### src/rtl/uart_tx_arbiter.sv
// Two-port round-robin arbiter feeding a single UART transmitter.
// One byte per grant, then waits for the transmitter's busy cycle and an idle gap.
module uart_tx_arbiter #(
    parameter int IDLE_GAP     = 3,
    parameter int BUSY_TIMEOUT = 4
) (
    input  logic       i_clk,
    input  logic       i_rst,
    input  logic       i_req0_valid,
    input  logic [7:0] i_req0_data,
    output logic       o_req0_ack,
    input  logic       i_req1_valid,
    input  logic [7:0] i_req1_data,
    output logic       o_req1_ack,
    input  logic       i_tx_busy,
    output logic [7:0] o_tx_data,
    output logic       o_tx_en,
    output logic       o_busy,
    output logic       o_grant,
    output logic       o_err_timeout,
    input  logic       i_clr_err,
    output logic [1:0] o_dbg_state
);

    // Handshake: a requester holds valid and data stable until it sees a
    // one-cycle ack; requests are only sampled in IDLE, nothing is buffered.
    typedef enum logic [1:0] {
        ST_IDLE      = 2'd0,
        ST_SEND      = 2'd1,
        ST_WAIT_BUSY = 2'd2,
        ST_GAP       = 2'd3
    } state_t;

    state_t     state_q, state_d;
    logic [7:0] tx_data_q, tx_data_d;
    logic       tx_en_q, tx_en_d;
    logic       ack0_q, ack0_d;
    logic       ack1_q, ack1_d;
    logic       grant_q, grant_d;
    logic       ptr_q, ptr_d;
    logic       err_q, err_d;
    logic [3:0] tmo_cnt_q, tmo_cnt_d;
    logic [2:0] gap_cnt_q, gap_cnt_d;
    logic       pick;
    logic       err_set;

    always_comb begin
        state_d   = state_q;
        tx_data_d = tx_data_q;
        tx_en_d   = 1'b0;
        ack0_d    = 1'b0;
        ack1_d    = 1'b0;
        grant_d   = grant_q;
        ptr_d     = ptr_q;
        tmo_cnt_d = tmo_cnt_q;
        gap_cnt_d = gap_cnt_q;
        pick      = 1'b0;
        err_set   = 1'b0;

        case (state_q)
            ST_IDLE: begin
                if (i_req0_valid || i_req1_valid) begin
                    // Both pending: pointer decides; otherwise the lone requester wins.
                    pick      = (i_req0_valid && i_req1_valid) ? ptr_q : i_req1_valid;
                    state_d   = ST_SEND;
                    tx_data_d = pick ? i_req1_data : i_req0_data;
                    tx_en_d   = 1'b1;
                    ack0_d    = ~pick;
                    ack1_d    = pick;
                    grant_d   = pick;
                    ptr_d     = ~pick;
                end
            end
            ST_SEND: begin
                state_d   = ST_WAIT_BUSY;
                tmo_cnt_d = 4'd0;
            end
            ST_WAIT_BUSY: begin
                if (i_tx_busy) begin
                    state_d   = ST_GAP;
                    gap_cnt_d = 3'd0;
                end else if (tmo_cnt_q == 4'(BUSY_TIMEOUT - 1)) begin
                    err_set   = 1'b1;
                    state_d   = ST_GAP;
                    gap_cnt_d = 3'd0;
                    tmo_cnt_d = 4'd0;
                end else begin
                    tmo_cnt_d = tmo_cnt_q + 4'd1;
                end
            end
            ST_GAP: begin
                // Only an unbroken run of idle cycles releases the arbiter.
                if (i_tx_busy) begin
                    gap_cnt_d = 3'd0;
                end else if (gap_cnt_q == 3'(IDLE_GAP - 1)) begin
                    state_d   = ST_IDLE;
                    gap_cnt_d = 3'd0;
                end else begin
                    gap_cnt_d = gap_cnt_q + 3'd1;
                end
            end
            default: state_d = ST_IDLE;
        endcase

        if (err_set) begin
            err_d = 1'b1;
        end else if (i_clr_err) begin
            err_d = 1'b0;
        end else begin
            err_d = err_q;
        end
    end

    always_ff @(posedge i_clk or posedge i_rst) begin
        if (i_rst) begin
            state_q   <= ST_IDLE;
            tx_data_q <= 8'h00;
            tx_en_q   <= 1'b0;
            ack0_q    <= 1'b0;
            ack1_q    <= 1'b0;
            grant_q   <= 1'b0;
            ptr_q     <= 1'b0;
            err_q     <= 1'b0;
            tmo_cnt_q <= 4'd0;
            gap_cnt_q <= 3'd0;
        end else begin
            state_q   <= state_d;
            tx_data_q <= tx_data_d;
            tx_en_q   <= tx_en_d;
            ack0_q    <= ack0_d;
            ack1_q    <= ack1_d;
            grant_q   <= grant_d;
            ptr_q     <= ptr_d;
            err_q     <= err_d;
            tmo_cnt_q <= tmo_cnt_d;
            gap_cnt_q <= gap_cnt_d;
        end
    end

    assign o_tx_data     = tx_data_q;
    assign o_tx_en       = tx_en_q;
    assign o_req0_ack    = ack0_q;
    assign o_req1_ack    = ack1_q;
    assign o_grant       = grant_q;
    assign o_err_timeout = err_q;
    assign o_busy        = (state_q != ST_IDLE);
    assign o_dbg_state   = state_q;

endmodule

### config.mk
export PLATFORM = asap7
export DESIGN_NAME = uart_tx_arbiter
export DESIGN_NICKNAME = d
export VERILOG_FILES = /design/src/rtl/uart_tx_arbiter.sv
export SDC_FILE = /design/constraint.sdc
export NUM_CORES = 1
export LEC_CHECK = 0
export BUFFER_PORTS_ARGS = -buffer_cell BUFx2_ASAP7_75t_R
export CORE_MARGIN = 2
export CORE_UTILIZATION = 40
export CORNER = TC
export DETAILED_ROUTE_END_ITERATION = 10
export GPL_TIMING_DRIVEN = 0
export PLACE_DENSITY_LB_ADDON = 0.1
export SLEW_MARGIN = 20
export SYNTH_ARGS = -nofsm -noshare
export SYNTH_HDL_FRONTEND = slang
export SYNTH_SLANG_ARGS = --single-unit
### constraint.sdc
# times in ps, capacitances in fF
create_clock -name i_clk -period 220 [get_ports i_clk]
set_input_delay 33 -clock i_clk [delete_from_list [all_inputs] [get_ports i_clk]]
set_output_delay 33 -clock i_clk [all_outputs]
set_load 2 [all_outputs]
After elaboration in Yosys (flattened, before gate mapping):

Cells that the tools add are included.

* bits in registers: 23
* input bits: 22
* output and inout bits: 16
* word-level logic and storage cells: 61

* $add $sub $neg: 2
* eq/ne operators: 10
* mux-type cells: 27
* bitwise logic cells: 1
* reductions and logical operators: 11

Operator list (count)
* 1-bit two-way mux: 12
* 3-bit two-way mux: 4
* 2-bit two-way mux: 5
* 4-bit two-way mux: 2
* 8-bit two-way mux: 1
* 2-bit inequality test (second input constant): 4
* 2-bit one-hot mux with 4 select lines: 1
* 4-bit one-hot mux with 2 select lines: 1
* 2-bit nonzero test: 4
* 3-bit one-hot mux with 2 select lines: 1
* 2-bit AND reduction: 3
* 4-bit by 1-bit adder with 4-bit output (second input constant): 1
* 2-bit equality test (second input constant): 2
* 4-bit by 2-bit equality test with 1-bit output (second input constant): 1
* 4-bit AND reduction: 1
* 3-bit by 1-bit adder with 3-bit output (second input constant): 1
* 3-bit by 2-bit equality test with 1-bit output (second input constant): 1
* 3-bit inequality test (second input constant): 1
* 2-bit by 1-bit equality test with 1-bit output (second input constant): 1
* 2-bit zero test: 1
* 1-bit logical AND: 1
* 1-bit logical OR: 1
* 1-bit inverter: 1

Depth between registers and ports, before layout:

Gate-level depths: netlist (run 1).

* depth in word-level cells: 5
* mapped depth: 6
* mapped depth without buffers: 4

Worst setup path after synthesis (run 1):

No wires, ideal clock.

* path type: register -> register
* start point: register state_q[0] (netlist: o_dbg_state[0])
* end point: register tx_data_q[0] (netlist: o_tx_data[0])
* library setup time: 19.0 ps
* data arrival time: 188.2 ps
* required time: 201.0 ps
* slack: 12.8 ps
* cell stages (with the launch flop): 7
* path buffers: 2
* period minus slack after synthesis: 207.2 ps
* path through: DFFASRHQNx1 -> BUFx6f -> NAND2x2 -> AO21x2 -> BUFx12f -> NAND2x1 -> OA31x2

* word-level cells in the longest chain between the ends: 2

Ends and longest elaborated chain
* start, declared: line 34 `state_t state_q, state_d;`
* start signal, assigned: line 127 `state_q <= state_d;`
* 2-bit zero test: line 60 `case (state_q)`
* 2-bit AND reduction (no source line)
* end signal, assigned: line 128 `tx_data_q <= tx_data_d;`
* end, declared: line 35 `logic [7:0] tx_data_q, tx_data_d;`

Every way passes these cells.
A chain may end at the register's enable or synchronous reset.

Worst setup path in the final report (run 1):

* start point: register state_q[1] (netlist: o_dbg_state[1])
* end point: register tmo_cnt_q[2]

* word-level cells in the longest chain between the ends: 3
* elaborated cells on any way between the ends: 6
* classes of those cells: eq/ne: 3; mux: 1; reduce/logical: 2

Ends and longest elaborated chain
* 2-bit equality test or 2-bit by 1-bit equality test with 1-bit output (tied branches): line 60
* 2-bit inequality test (no source line) or 2-bit nonzero test (tied branches)
* 2-bit AND reduction (no source line)
* end signal, assigned: line 135 `tmo_cnt_q <= tmo_cnt_d;`
* end, declared: line 42 `logic [3:0] tmo_cnt_q, tmo_cnt_d;`

Parallel ways exist; a longest one is shown, timed or not.

==> results.md, run 1 <==
- Critical path capture point type: register
- Clock Sinks: 23
- Async S/R FF share, synth: 100.0%
- Via count: 1454
- DR DRC count: 0
- Hold path start: i_clr_err
- Worst reg-to-reg path cell count: 5
- Synthesis warning total: 1
- Max Freq: 4.586 GHz
- Register bit total from synthesis: 23
- Wl on M2: 147 um
- Tot GR Track Use: 4.276%
- DRT Wirelength: 414 um
- Routed wl M3: 193 um
- Minimum clock period: 218.1 ps
- Final Hold Slack: 15.04 ps
- Final max-slew violation count: 0
- Drt first pass iters: 3
- Pleak: 19.65 nW
- Drt initial violations: 19
- Diode count: 0
- Slowest-stage cell, CP: DFFASRHQNx1
- Most common cell in the netlist: INVx1
- Global-route wire length before repair: 680 um
- Dpl cell area: 24.67 sq um
- CP most frequent cell: BUFx6f
- Fillers: 256
- Initial core utilization: 41.91%
- Crit path DAT: 250 ps
- Routability cong.: 0.5486
- HPWL after DPL: 326.6 um
- Netlist Area Pre-Place: 19.55 sq um
- Vias in the first global route: 1471
- Critical Path Fanout Max: 3
- R2r endpoint: tmo_cnt_q[2]
- RSZ-0062 raised after global routing: yes
- Area delta synth->final: 33.63%
- Final worst-path cycle share: 99.12%
- Post-synth top cells: 27 x INVx1, 23 x DFFASRHQNx1, 18 x AND2x2, 10 x AO21x1, 9 x NAND2x1
- Die area: 120.8 sq um
- Post-DRT Antenna Nets: 0
- Final setup TNS: 0 ps
- Largest net degree at the start of global routing: 24
- Wirelength per Cell: 1.586 um
- Worst path max stage delay: 67 ps
- Clock buffer depth: 2
- Hold path depth: 4
- Reg2reg start: o_dbg_state[1]
- Yosys top cell area share: 44.59%
- Worst setup SP type: register
- Slew headroom: 37.85%
- Area leader, netlist: DFFASRHQNx1
- Worst EP required: 252 ps
- R2R setup slack: 2 ps
- Cells after synthesis: 137
- Core Rows: 25
- Synth area leaders: DFFASRHQNx1 45%, OA31x2 8.9%, AND2x2 8.1%, INVx1 6.0%, AO21x1 4.5%
- Total grt overflow: 0
- IO buf count: 37
- Die Ht: 10.99 um
- Root Driver: BUFx2
- M4 wire len: 34 um
- Netlist cell types: 29
- Fin area: 26.13 sq um
- Final Hold Fails: 0
- Core Area: 46.66 sq um
- Die span in x: 10.99 um
- Hold Crit Class: input port to register
- Power Density: 21060 mW/mm^2
- Clock transition at path regs: 39 ps
- H-tree levels: 1
- Total power: 550.4 uW
- Ys flop type: DFFASRHQNx1
- I/O pin count: 38
- Vias/cell: 5.571
- Final setup violation count: 0
- Register area: 8.719 sq um
- Clock Latency Late Sink: 48 ps
- Seq/Total Area, Yosys: 44.59%
- CTS tree: done
- Crit path cell chain: BUFx6f > BUFx6f > OR3x1 > OR5x1 > OAI21x1
- Final Skew: 4.358 ps
- Max_cap viols: 0
- Ratio of cells with drive above 1 in the final layout: 44.08%
- Buf/Inv on CP: 2
- Multi-input logic area: 8.602 sq um
- Mean Syn Cell Area: 0.1427 sq um
- Crit Path Category: register to register
- Peak supply drop: 4.151 mV
- Worst-Margin Slew: 198.9 ps
- Worst path top cell family by delay: simple AND/OR/NAND/NOR gates
- CTS Buf Count: 3
- Nets@finish: 234
- Status: completed
- WHS Endpoint: o_err_timeout
[sequential cells by signal, indices dropped and copies added (netlist names)]
register,cells
o_req1_ack,1
o_tx_en,1
ptr_q,1
o_dbg_state,2
o_req0_ack,1
o_tx_data,8
o_err_timeout,1
o_grant,1
tmo_cnt_q,4
gap_cnt_q,3
[tightest hold or removal path: stages]
cell	delay, ps
BUFx2	13
BUFx2	16
BUFx2	16
OAI22x1	7
[cell usage in the layout (no fill, tap or decap), types with 2 or more instances in the layout]
| cell | count |
|---|---|
| OA31x2 | 8 |
| AND2x2 | 18 |
| OA21x2 | 2 |
| TIEHIx1 | 23 |
| AO21x1 | 10 |
| OAI21x1 | 2 |
| NAND2x1 | 9 |
| INVx1 | 26 |
| DFFASRHQNx1 | 23 |
| AO32x1 | 4 |
| AOI21x1 | 3 |
| OR4x1 | 3 |
| AND3x1 | 3 |
| NOR2x1 | 2 |
| BUFx6f | 5 |
| OR3x1 | 6 |
| BUFx3 | 10 |
| BUFx2 | 42 |
[per-layer routing]
metal / global-route usage [%] / share of wire, %
M2: 8.188 / 36
M3: 8.494 / 47
M4: 1.706 / 8.2
M5: 2.530 / 9.2
M6: 0 / 0
M7: 0 / 0
[metrics by stage]
stage	utilization (%)	setup slack, ps	instances
4_1_cts	54.56	-3.331	255
5_1_grt	56.00	-4.414	261
2_1_floorplan	-	12.84	159
3_3_place_gp	52.88	8.797	246
3_5_place_dp	52.88	3.946	246
6_report	56.00	1.945	261
[worst max-delay path by stage]
stage	start	endpoint	cells after the start
2_1_floorplan	o_dbg_state[0]	o_tx_data[0]	6
3_3_place_gp	o_dbg_state[0]	tmo_cnt_q[2]	5
3_5_place_dp	o_dbg_state[0]	tmo_cnt_q[2]	5
4_1_cts	o_dbg_state[1]	tmo_cnt_q[2]	5
5_1_grt	o_dbg_state[1]	o_dbg_state[1]	4
6_report	o_dbg_state[1]	tmo_cnt_q[2]	5
[report_power, final]
group	switching, mW	total (mW)	internal [mW]
Sequential	0.0351	0.209	0.174
Clock	0.0371	0.0557	0.0186
Combinational	0.133	0.286	0.153
[repair_timing]
item	CTS	global route
hold buffers	2	0
gates cloned	0	0
endpoints found under the setup margin	1	15
resized for setup	3	6
endpoints found under the hold margin	1	0
pin swaps	1	4
setup buffers	3	6
[area by class of cell]
cell class / count / area share, %
Tap cell: 50 / 5.580
Tie cell: 23 / 3.850
Multi-Input combinational cell: 78 / 32.92
Buffer: 7 / 3.739
Timing Repair Buffer: 48 / 14.45
Clock buffer: 4 / 1.116
Inverter: 28 / 4.967
Sequential cell: 23 / 33.37
[cell families (layout without fill, tap and decap cells)]
| family | count (synthesis) | in the layout | synth area share, % |
|---|---|---|---|
| AO/OA/AOI/OAI | 33 | 33 | 22.74 |
| AND/OR/NAND/NOR | 45 | 45 | 21.25 |
| flip-flops | 23 | 23 | 44.59 |
| other | 1 | 23 | 0.2237 |
| buffers and inverters | 35 | 87 | 11.19 |
No activity file was read; power rests on OpenSTA's default activity.
==> inputs of run 2 (changes only) <==
--- a/config.mk
+++ b/config.mk
@@ -11,7 +11,6 @@
 export CORNER = TC
 export DETAILED_ROUTE_END_ITERATION = 10
 export GPL_TIMING_DRIVEN = 0
-export PLACE_DENSITY_LB_ADDON = 0.1
 export SLEW_MARGIN = 20
 export SYNTH_ARGS = -nofsm -noshare
 export SYNTH_HDL_FRONTEND = slang
==> results.md, run 2 (synthesis results as in run 1) <==
- Slew headroom: 37.39% (was 37.85%)
- Crit path cell chain: BUFx6f > BUFx6f > OR3x1 > OR5x1 > OAI21x1 (unchanged)
- Final Hold Fails: 0 (unchanged)
- Core Rows: 25 (unchanged)
- Fin area: 26.42 sq um (was 26.13 sq um)
- Worst EP required: 252 ps (about the same)
- Clock transition at path regs: 43 ps (was 39 ps)
- Final setup TNS: -4.899 ps (was 0 ps)
- Dpl cell area: 24.67 sq um (unchanged)
- Setup ws final: -2.496 ps (was 1.945 ps)
- Critical Path Fanout Max: 4 (was 3)
- DRT Wirelength: 430 um (was 414 um)
- Clk pwr share: 12.8% (was 10.1%)
- Nets@finish: 234 (unchanged)
- Post-DRT Antenna Nets: 0 (unchanged)
- Max_cap viols: 0 (unchanged)
- Final worst-path cycle share: 101.1% (was 99.12%)
- Peak supply drop: 3.751 mV (was 4.151 mV)
- Pre-CTS WS: 5.919 ps (was 3.946 ps)
- Critical path capture point type: register (unchanged)
- Die span in x: 10.99 um (unchanged)
- Drt initial violations: 34 (was 19)
- Max Freq: 4.494 GHz (was 4.586 GHz)
- I/O pin count: 38 (unchanged)
- Largest register FFs: 8 (unchanged)
- GRT M2 Usage: 8.938% (was 8.188%)
- CTS tree: done (unchanged)
- Minimum clock period: 222.5 ps (was 218.1 ps)
- Largest net degree at the start of global routing: 24 (unchanged)
- Tot GR Track Use: 4.316% (was 4.276%)
- Final setup violation count: 4 (was 0)
- Total power: 570.2 uW (was 550.4 uW)
- Ratio of cells with drive above 1 in the final layout: 45.02% (was 44.08%)
- Most common cell after layout, fill and taps aside: BUFx2 (unchanged)
- Final Hold Slack: 15.23 ps (was 15.04 ps)
- Diode count: 0 (unchanged)
- Worst-Margin Slew: 200.3 ps (was 198.9 ps)
- M4 Track Usage GR: 1.542% (was 1.706%)
- Initial core utilization: 41.91% (unchanged)
- IO buf count: 37 (unchanged)
- CTS Buf Count: 3 (unchanged)
- Failing checks: setup timing
- Clock Latency Late Sink: 50 ps (was 48 ps)
- Seq pwr share: 37.0% (was 37.9%)
- Power Density: 21580 mW/mm^2 (was 21060 mW/mm^2)
- CP most frequent cell: BUFx6f (unchanged)
- Pleak: 20.26 nW (was 19.65 nW)
- Internal power: 360.2 uW (was 345.1 uW)
- Wirelength per Cell: 1.648 um (was 1.586 um)
- Via count: 1478 (was 1454)
- Crit path DAT: 255 ps (was 250 ps)
- Combinational power share: 50.3% (was 52.0%)
- Crit Path Category: register to register (unchanged)
- Sw Ratio: 36.82% (was 37.29%)
- Final max-slew violation count: 0 (unchanged)
- RSZ-0062 raised after global routing: yes (unchanged)
- DR DRC count: 0 (unchanged)
- Hold Crit Class: input port to register (unchanged)
- Clock Sinks: 23 (unchanged)
- Routability cong.: 0.5215 (was 0.5486)
- Global-route wire length before repair: 684 um (was 680 um)
- GR Util M3: 8.419% (was 8.494%)
- Total grt overflow: 0 (unchanged)
- HPWL after DPL: 332.2 um (was 326.6 um)
- Worst path max stage delay: 68 ps (was 67 ps)
- Status: finished, violations left (was completed)
- Core Area: 46.66 sq um (unchanged)
- Clock buffer depth: 2 (unchanged)
- Die area: 120.8 sq um (unchanged)
- Area delta synth->final: 35.12% (was 33.63%)
- Grt peak-use layer: M2 (was M3)
- Root Driver: BUFx2 (unchanged)
- H-tree levels: 1 (unchanged)
- Drt first pass iters: 2 (was 3)
- Die Ht: 10.99 um (unchanged)
- Vias in the first global route: 1422 (was 1471)
- Slowest-stage cell, CP: DFFASRHQNx1 (unchanged)
- Final Skew: 5.677 ps (was 4.358 ps)
- Fillers: 277 (was 256)
- Vias/cell: 5.663 (was 5.571)
- Most frequent cells in the layout: 40 x BUFx2, 26 x INVx1, 23 x DFFASRHQNx1, 23 x TIEHIx1, 18 x AND2x2 (was 42 x BUFx2, 26 x INVx1, 23 x DFFASRHQNx1, 23 x TIEHIx1, 18 x AND2x2)
- Worst setup SP type: register (unchanged)
- Sw Pwr: 209.9 uW (was 205.3 uW)
## run 2: cell type report
type                       count  area [sq um]  share of cell area [%]
tie                           23         1.006                   3.808
buffer                         7         1.006                   3.808
clock buffer                   4        0.4228                   1.600
multi-input combinational     78         8.719                   33.00
timing repair buffer          48         3.791                   14.35
sequential                    23         8.719                   33.00
tap                           50         1.458                   5.519
inverter                      28         1.298                   4.912
## run 2: power by group through the flow
stage / clock, mW / combinational, mW / sequential [mW]
6_report: 0.0727 / 0.287 / 0.211
5_1_grt: 0.0769 / 0.304 / 0.214
4_1_cts: 0.0740 / 0.276 / 0.210
3_5_place_dp: 0 / 0.263 / 0.215
3_3_place_gp: 0 / 0.260 / 0.213
2_1_floorplan: 0 / 0.204 / 0.210
## run 2: path summary, 6_finish.rpt
kind / slack (ps) / from / cells after the start / end
worst max-delay path: -2 / o_dbg_state[1] / 5 / tmo_cnt_q[2]
worst min-delay path: 15 / i_clr_err / 4 / o_err_timeout
worst max register to register: -2 / o_dbg_state[1] / 5 / tmo_cnt_q[2]
worst min register to register: 54 / o_err_timeout / 1 / o_err_timeout
max in group asynchronous: 158 / i_rst / 2 / o_tx_data[2]
min in group asynchronous: 28 / i_rst / 2 / o_tx_data[7]
## run 2: critical path: cells and delay by family, from the launching register on
kind / cells / cell delay, ps
buf+inv: 2 / 44
flops: 1 / 68
compound gates: 1 / 10
simple gates: 2 / 82
## run 2: metrics by stage
step	instances	utilization (%)
floorplan	159	-
global placement	246	52.88
detailed placement	246	52.88
CTS	257	55.38
global route	261	56.63
finish	261	56.63
## run 2: layer usage
layer  wire length, um  up-vias
M6                   0        0
M7                   0        -
M4                  37       24
M5                  31        0
M3                 202       80
M2                 158      802
M1                   -      572
## run 2: repair_timing
item	CTS	global route
pin swaps	2	1
setup buffers	5	3
resized for setup	6	7
setup endpoints to repair	4	11
endpoints found under the hold margin	1	0
hold buffers	2	0
gates cloned	0	1
==> inputs of run 3 (changes only) <==
--- a/config.mk
+++ b/config.mk
@@ -11,6 +11,7 @@
 export CORNER = TC
 export DETAILED_ROUTE_END_ITERATION = 10
 export GPL_TIMING_DRIVEN = 0
+export PLACE_DENSITY = 0.66
 export SLEW_MARGIN = 20
 export SYNTH_ARGS = -nofsm -noshare
 export SYNTH_HDL_FRONTEND = slang
==> constraint.sdc (replaced) <==
# times in ps, capacitances in fF
create_clock -name i_clk -period 200 [get_ports i_clk]
set_input_delay 30 -clock i_clk [delete_from_list [all_inputs] [get_ports i_clk]]
set_output_delay 30 -clock i_clk [all_outputs]
set_load 2 [all_outputs]
==> results.md, run 3 (synthesis results as in run 1) <==
- Status: finished, violations left (unchanged)
- Failing checks: setup timing (unchanged)
- Clock buffer depth: 2 (unchanged)
- Tot GR Track Use: 4.731% (was 4.316%)
- Max_cap viols: 0 (unchanged)
- Final setup TNS: -302.1 ps (was -4.899 ps)
- Final setup violation count: 22 (was 4)
- Drt first pass iters: 4 (was 2)
- Placed cells: 246 (unchanged)
- DR DRC count: 0 (unchanged)
- Minimum clock period: 223.0 ps (was 222.5 ps)
- Vias/cell: 5.462 (was 5.663)
- I/O pin count: 38 (unchanged)
- IO buf count: 37 (unchanged)
- Core Area: 46.66 sq um (unchanged)
- Pleak: 25.41 nW (was 20.26 nW)
- Nets@finish: 248 (was 234)
- Root Driver: BUFx2 (unchanged)
- Largest net degree at the start of global routing: 24 (unchanged)
- Fillers: 237 (was 277)
- Via count: 1502 (was 1478)
- DRT Wirelength: 463 um (was 430 um)
- Core Rows: 25 (unchanged)
- Diode count: 0 (unchanged)
- Area delta synth->final: 48.10% (was 35.12%)
- Global-route wire length before repair: 750 um (was 684 um)
- Clock transition at path regs: 41 ps (was 43 ps)
- Vias in the first global route: 1595 (was 1422)
- Final Hold Fails: 0 (unchanged)
- Setup ws final: -23.00 ps (was -2.496 ps)
- RSZ-0062 raised after global routing: yes (unchanged)
- Routability cong.: 0.5273 (was 0.5215)
- Worst-Margin Slew: 195.6 ps (was 200.3 ps)
- Peak supply drop: 4.368 mV (was 3.751 mV)
- Wirelength per Cell: 1.684 um (was 1.648 um)
- Most frequent cells in the layout: 38 x BUFx2, 25 x INVx1, 23 x DFFASRHQNx1, 23 x TIEHIx1, 17 x AND2x2 (was 40 x BUFx2, 26 x INVx1, 23 x DFFASRHQNx1, 23 x TIEHIx1, 18 x AND2x2)
- Final worst-path cycle share: 111.5% (was 101.1%)
- Most common cell after layout, fill and taps aside: BUFx2 (unchanged)
- Crit Path Category: register to register (unchanged)
- Total grt overflow: 0 (unchanged)
- Clock Sinks: 23 (unchanged)
- Reg2reg start: o_dbg_state[1] (unchanged)
- Drt initial violations: 16 (was 34)
- Die span in x: 10.99 um (unchanged)
- Worst setup SP type: register (unchanged)
- R2R setup slack: -23 ps (was -2 ps)
- Largest register FFs: 8 (unchanged)
- R2r endpoint: tmo_cnt_q[3] (was tmo_cnt_q[2])
- WHS Endpoint: o_err_timeout (unchanged)
- H-tree levels: 1 (unchanged)
- Crit path DAT: 270 ps (was 255 ps)
- Power Density: 24300 mW/mm^2 (was 21580 mW/mm^2)
- Final max-slew violation count: 0 (unchanged)
- Worst EP required: 247 ps (was 252 ps)
- Hold path depth: 4 (unchanged)
- Ratio of cells with drive above 1 in the final layout: 51.56% (was 45.02%)
- Critical path capture point type: register (unchanged)
- Hold path start: i_clr_err (unchanged)
- Max Freq: 4.484 GHz (was 4.494 GHz)
- Hold Crit Class: input port to register (unchanged)
- CTS tree: done (unchanged)
- Fin cells: 275 (was 261)
- Die area: 120.8 sq um (unchanged)
- Post-DRT Antenna Nets: 0 (unchanged)
- Slew headroom: 38.87% (was 37.39%)
- Die Ht: 10.99 um (unchanged)
- CTS Buf Count: 3 (unchanged)
- Critical Path Fanout Max: 3 (was 4)
- Final Skew: 5.622 ps (was 5.677 ps)
- Initial core utilization: 41.91% (unchanged)
- Worst reg-to-reg path cell count: 6 (was 5)
- HPWL after DPL: 334.4 um (was 332.2 um)
- Clock Latency Late Sink: 50 ps (about the same)
[run 3: where the power goes]
| group | switching [mW] | total [mW] | internal [mW] |
|---|---|---|---|
| registers | 0.0461 | 0.237 | 0.191 |
| clock network | 0.0412 | 0.0776 | 0.0365 |
| logic | 0.165 | 0.389 | 0.223 |
| total | 0.253 | 0.704 | 0.451 |
[run 3: final cells by class]
| type | instances | area [sq um] | share of cell area, % |
|---|---|---|---|
| multi-input combinational | 78 | 9.244 | 31.92 |
| sequential | 23 | 8.719 | 30.11 |
| timing repair buffer | 62 | 5.774 | 19.94 |
| tap | 50 | 1.458 | 5.035 |
| inverter | 28 | 1.327 | 4.582 |
| buffer | 7 | 1.006 | 3.474 |
| tie | 23 | 1.006 | 3.474 |
| clock buffer | 4 | 0.4228 | 1.460 |
[run 3: routing by layer]
layer | routed length (um) | part of all wire (%) | GRT usage (%)
M6 | 0 | 0 | 0
M7 | 0 | 0 | 0
M4 | 35 | 7.6 | 1.969
M2 | 151 | 33 | 8.299
M5 | 43 | 9.3 | 2.631
M3 | 233 | 50 | 10.12
[run 3: worst max-delay path by stage]
stage / endpoint / cells after the start / startpoint / slack (ps)
after floorplan: o_tx_data[0] / 6 / o_dbg_state[0] / -7
after global placement: o_tx_data[2] / 6 / o_dbg_state[0] / -10
after detailed placement: o_tx_data[7] / 6 / o_dbg_state[0] / -12
after CTS: o_tx_data[6] / 6 / o_dbg_state[0] / -19
after global routing: o_tx_data[6] / 6 / o_dbg_state[0] / -28
final: tmo_cnt_q[3] / 6 / o_dbg_state[1] / -23
[run 3: repair_timing]
item | 4_1_cts | 5_1_grt
pin swaps | 5 | 9
hold buffers | 2 | 0
endpoints found under the hold margin | 1 | 0
setup endpoints to repair | 19 | 24
gates resized for setup | 19 | 19
gates cloned | 1 | 0
setup buffers | 18 | 4
[run 3: worst max-delay path, cell delays in order, from the launching register on]
cell and delay, ps:
DFFASRHQNx1 69, BUFx6f 26, BUFx6f 18, OR3x1 30, BUFx3 22, OR4x1 33, AO21x1 21
[run 3: per-stage QoR]
step	hold WS, ps	area, sq um	util (%)	worst slack (ps)	power, mW
floorplan	24.73	20.57	-	-7.082	0.4572
detailed placement	41.94	24.73	53.00	-12.03	0.5273
global route	11.97	28.96	62.06	-28.45	0.7302
global placement	41.83	24.73	53.00	-10.47	0.5197
CTS	12.15	27.85	59.69	-19.17	0.6710
finish	12.75	28.96	62.06	-23.00	0.7037
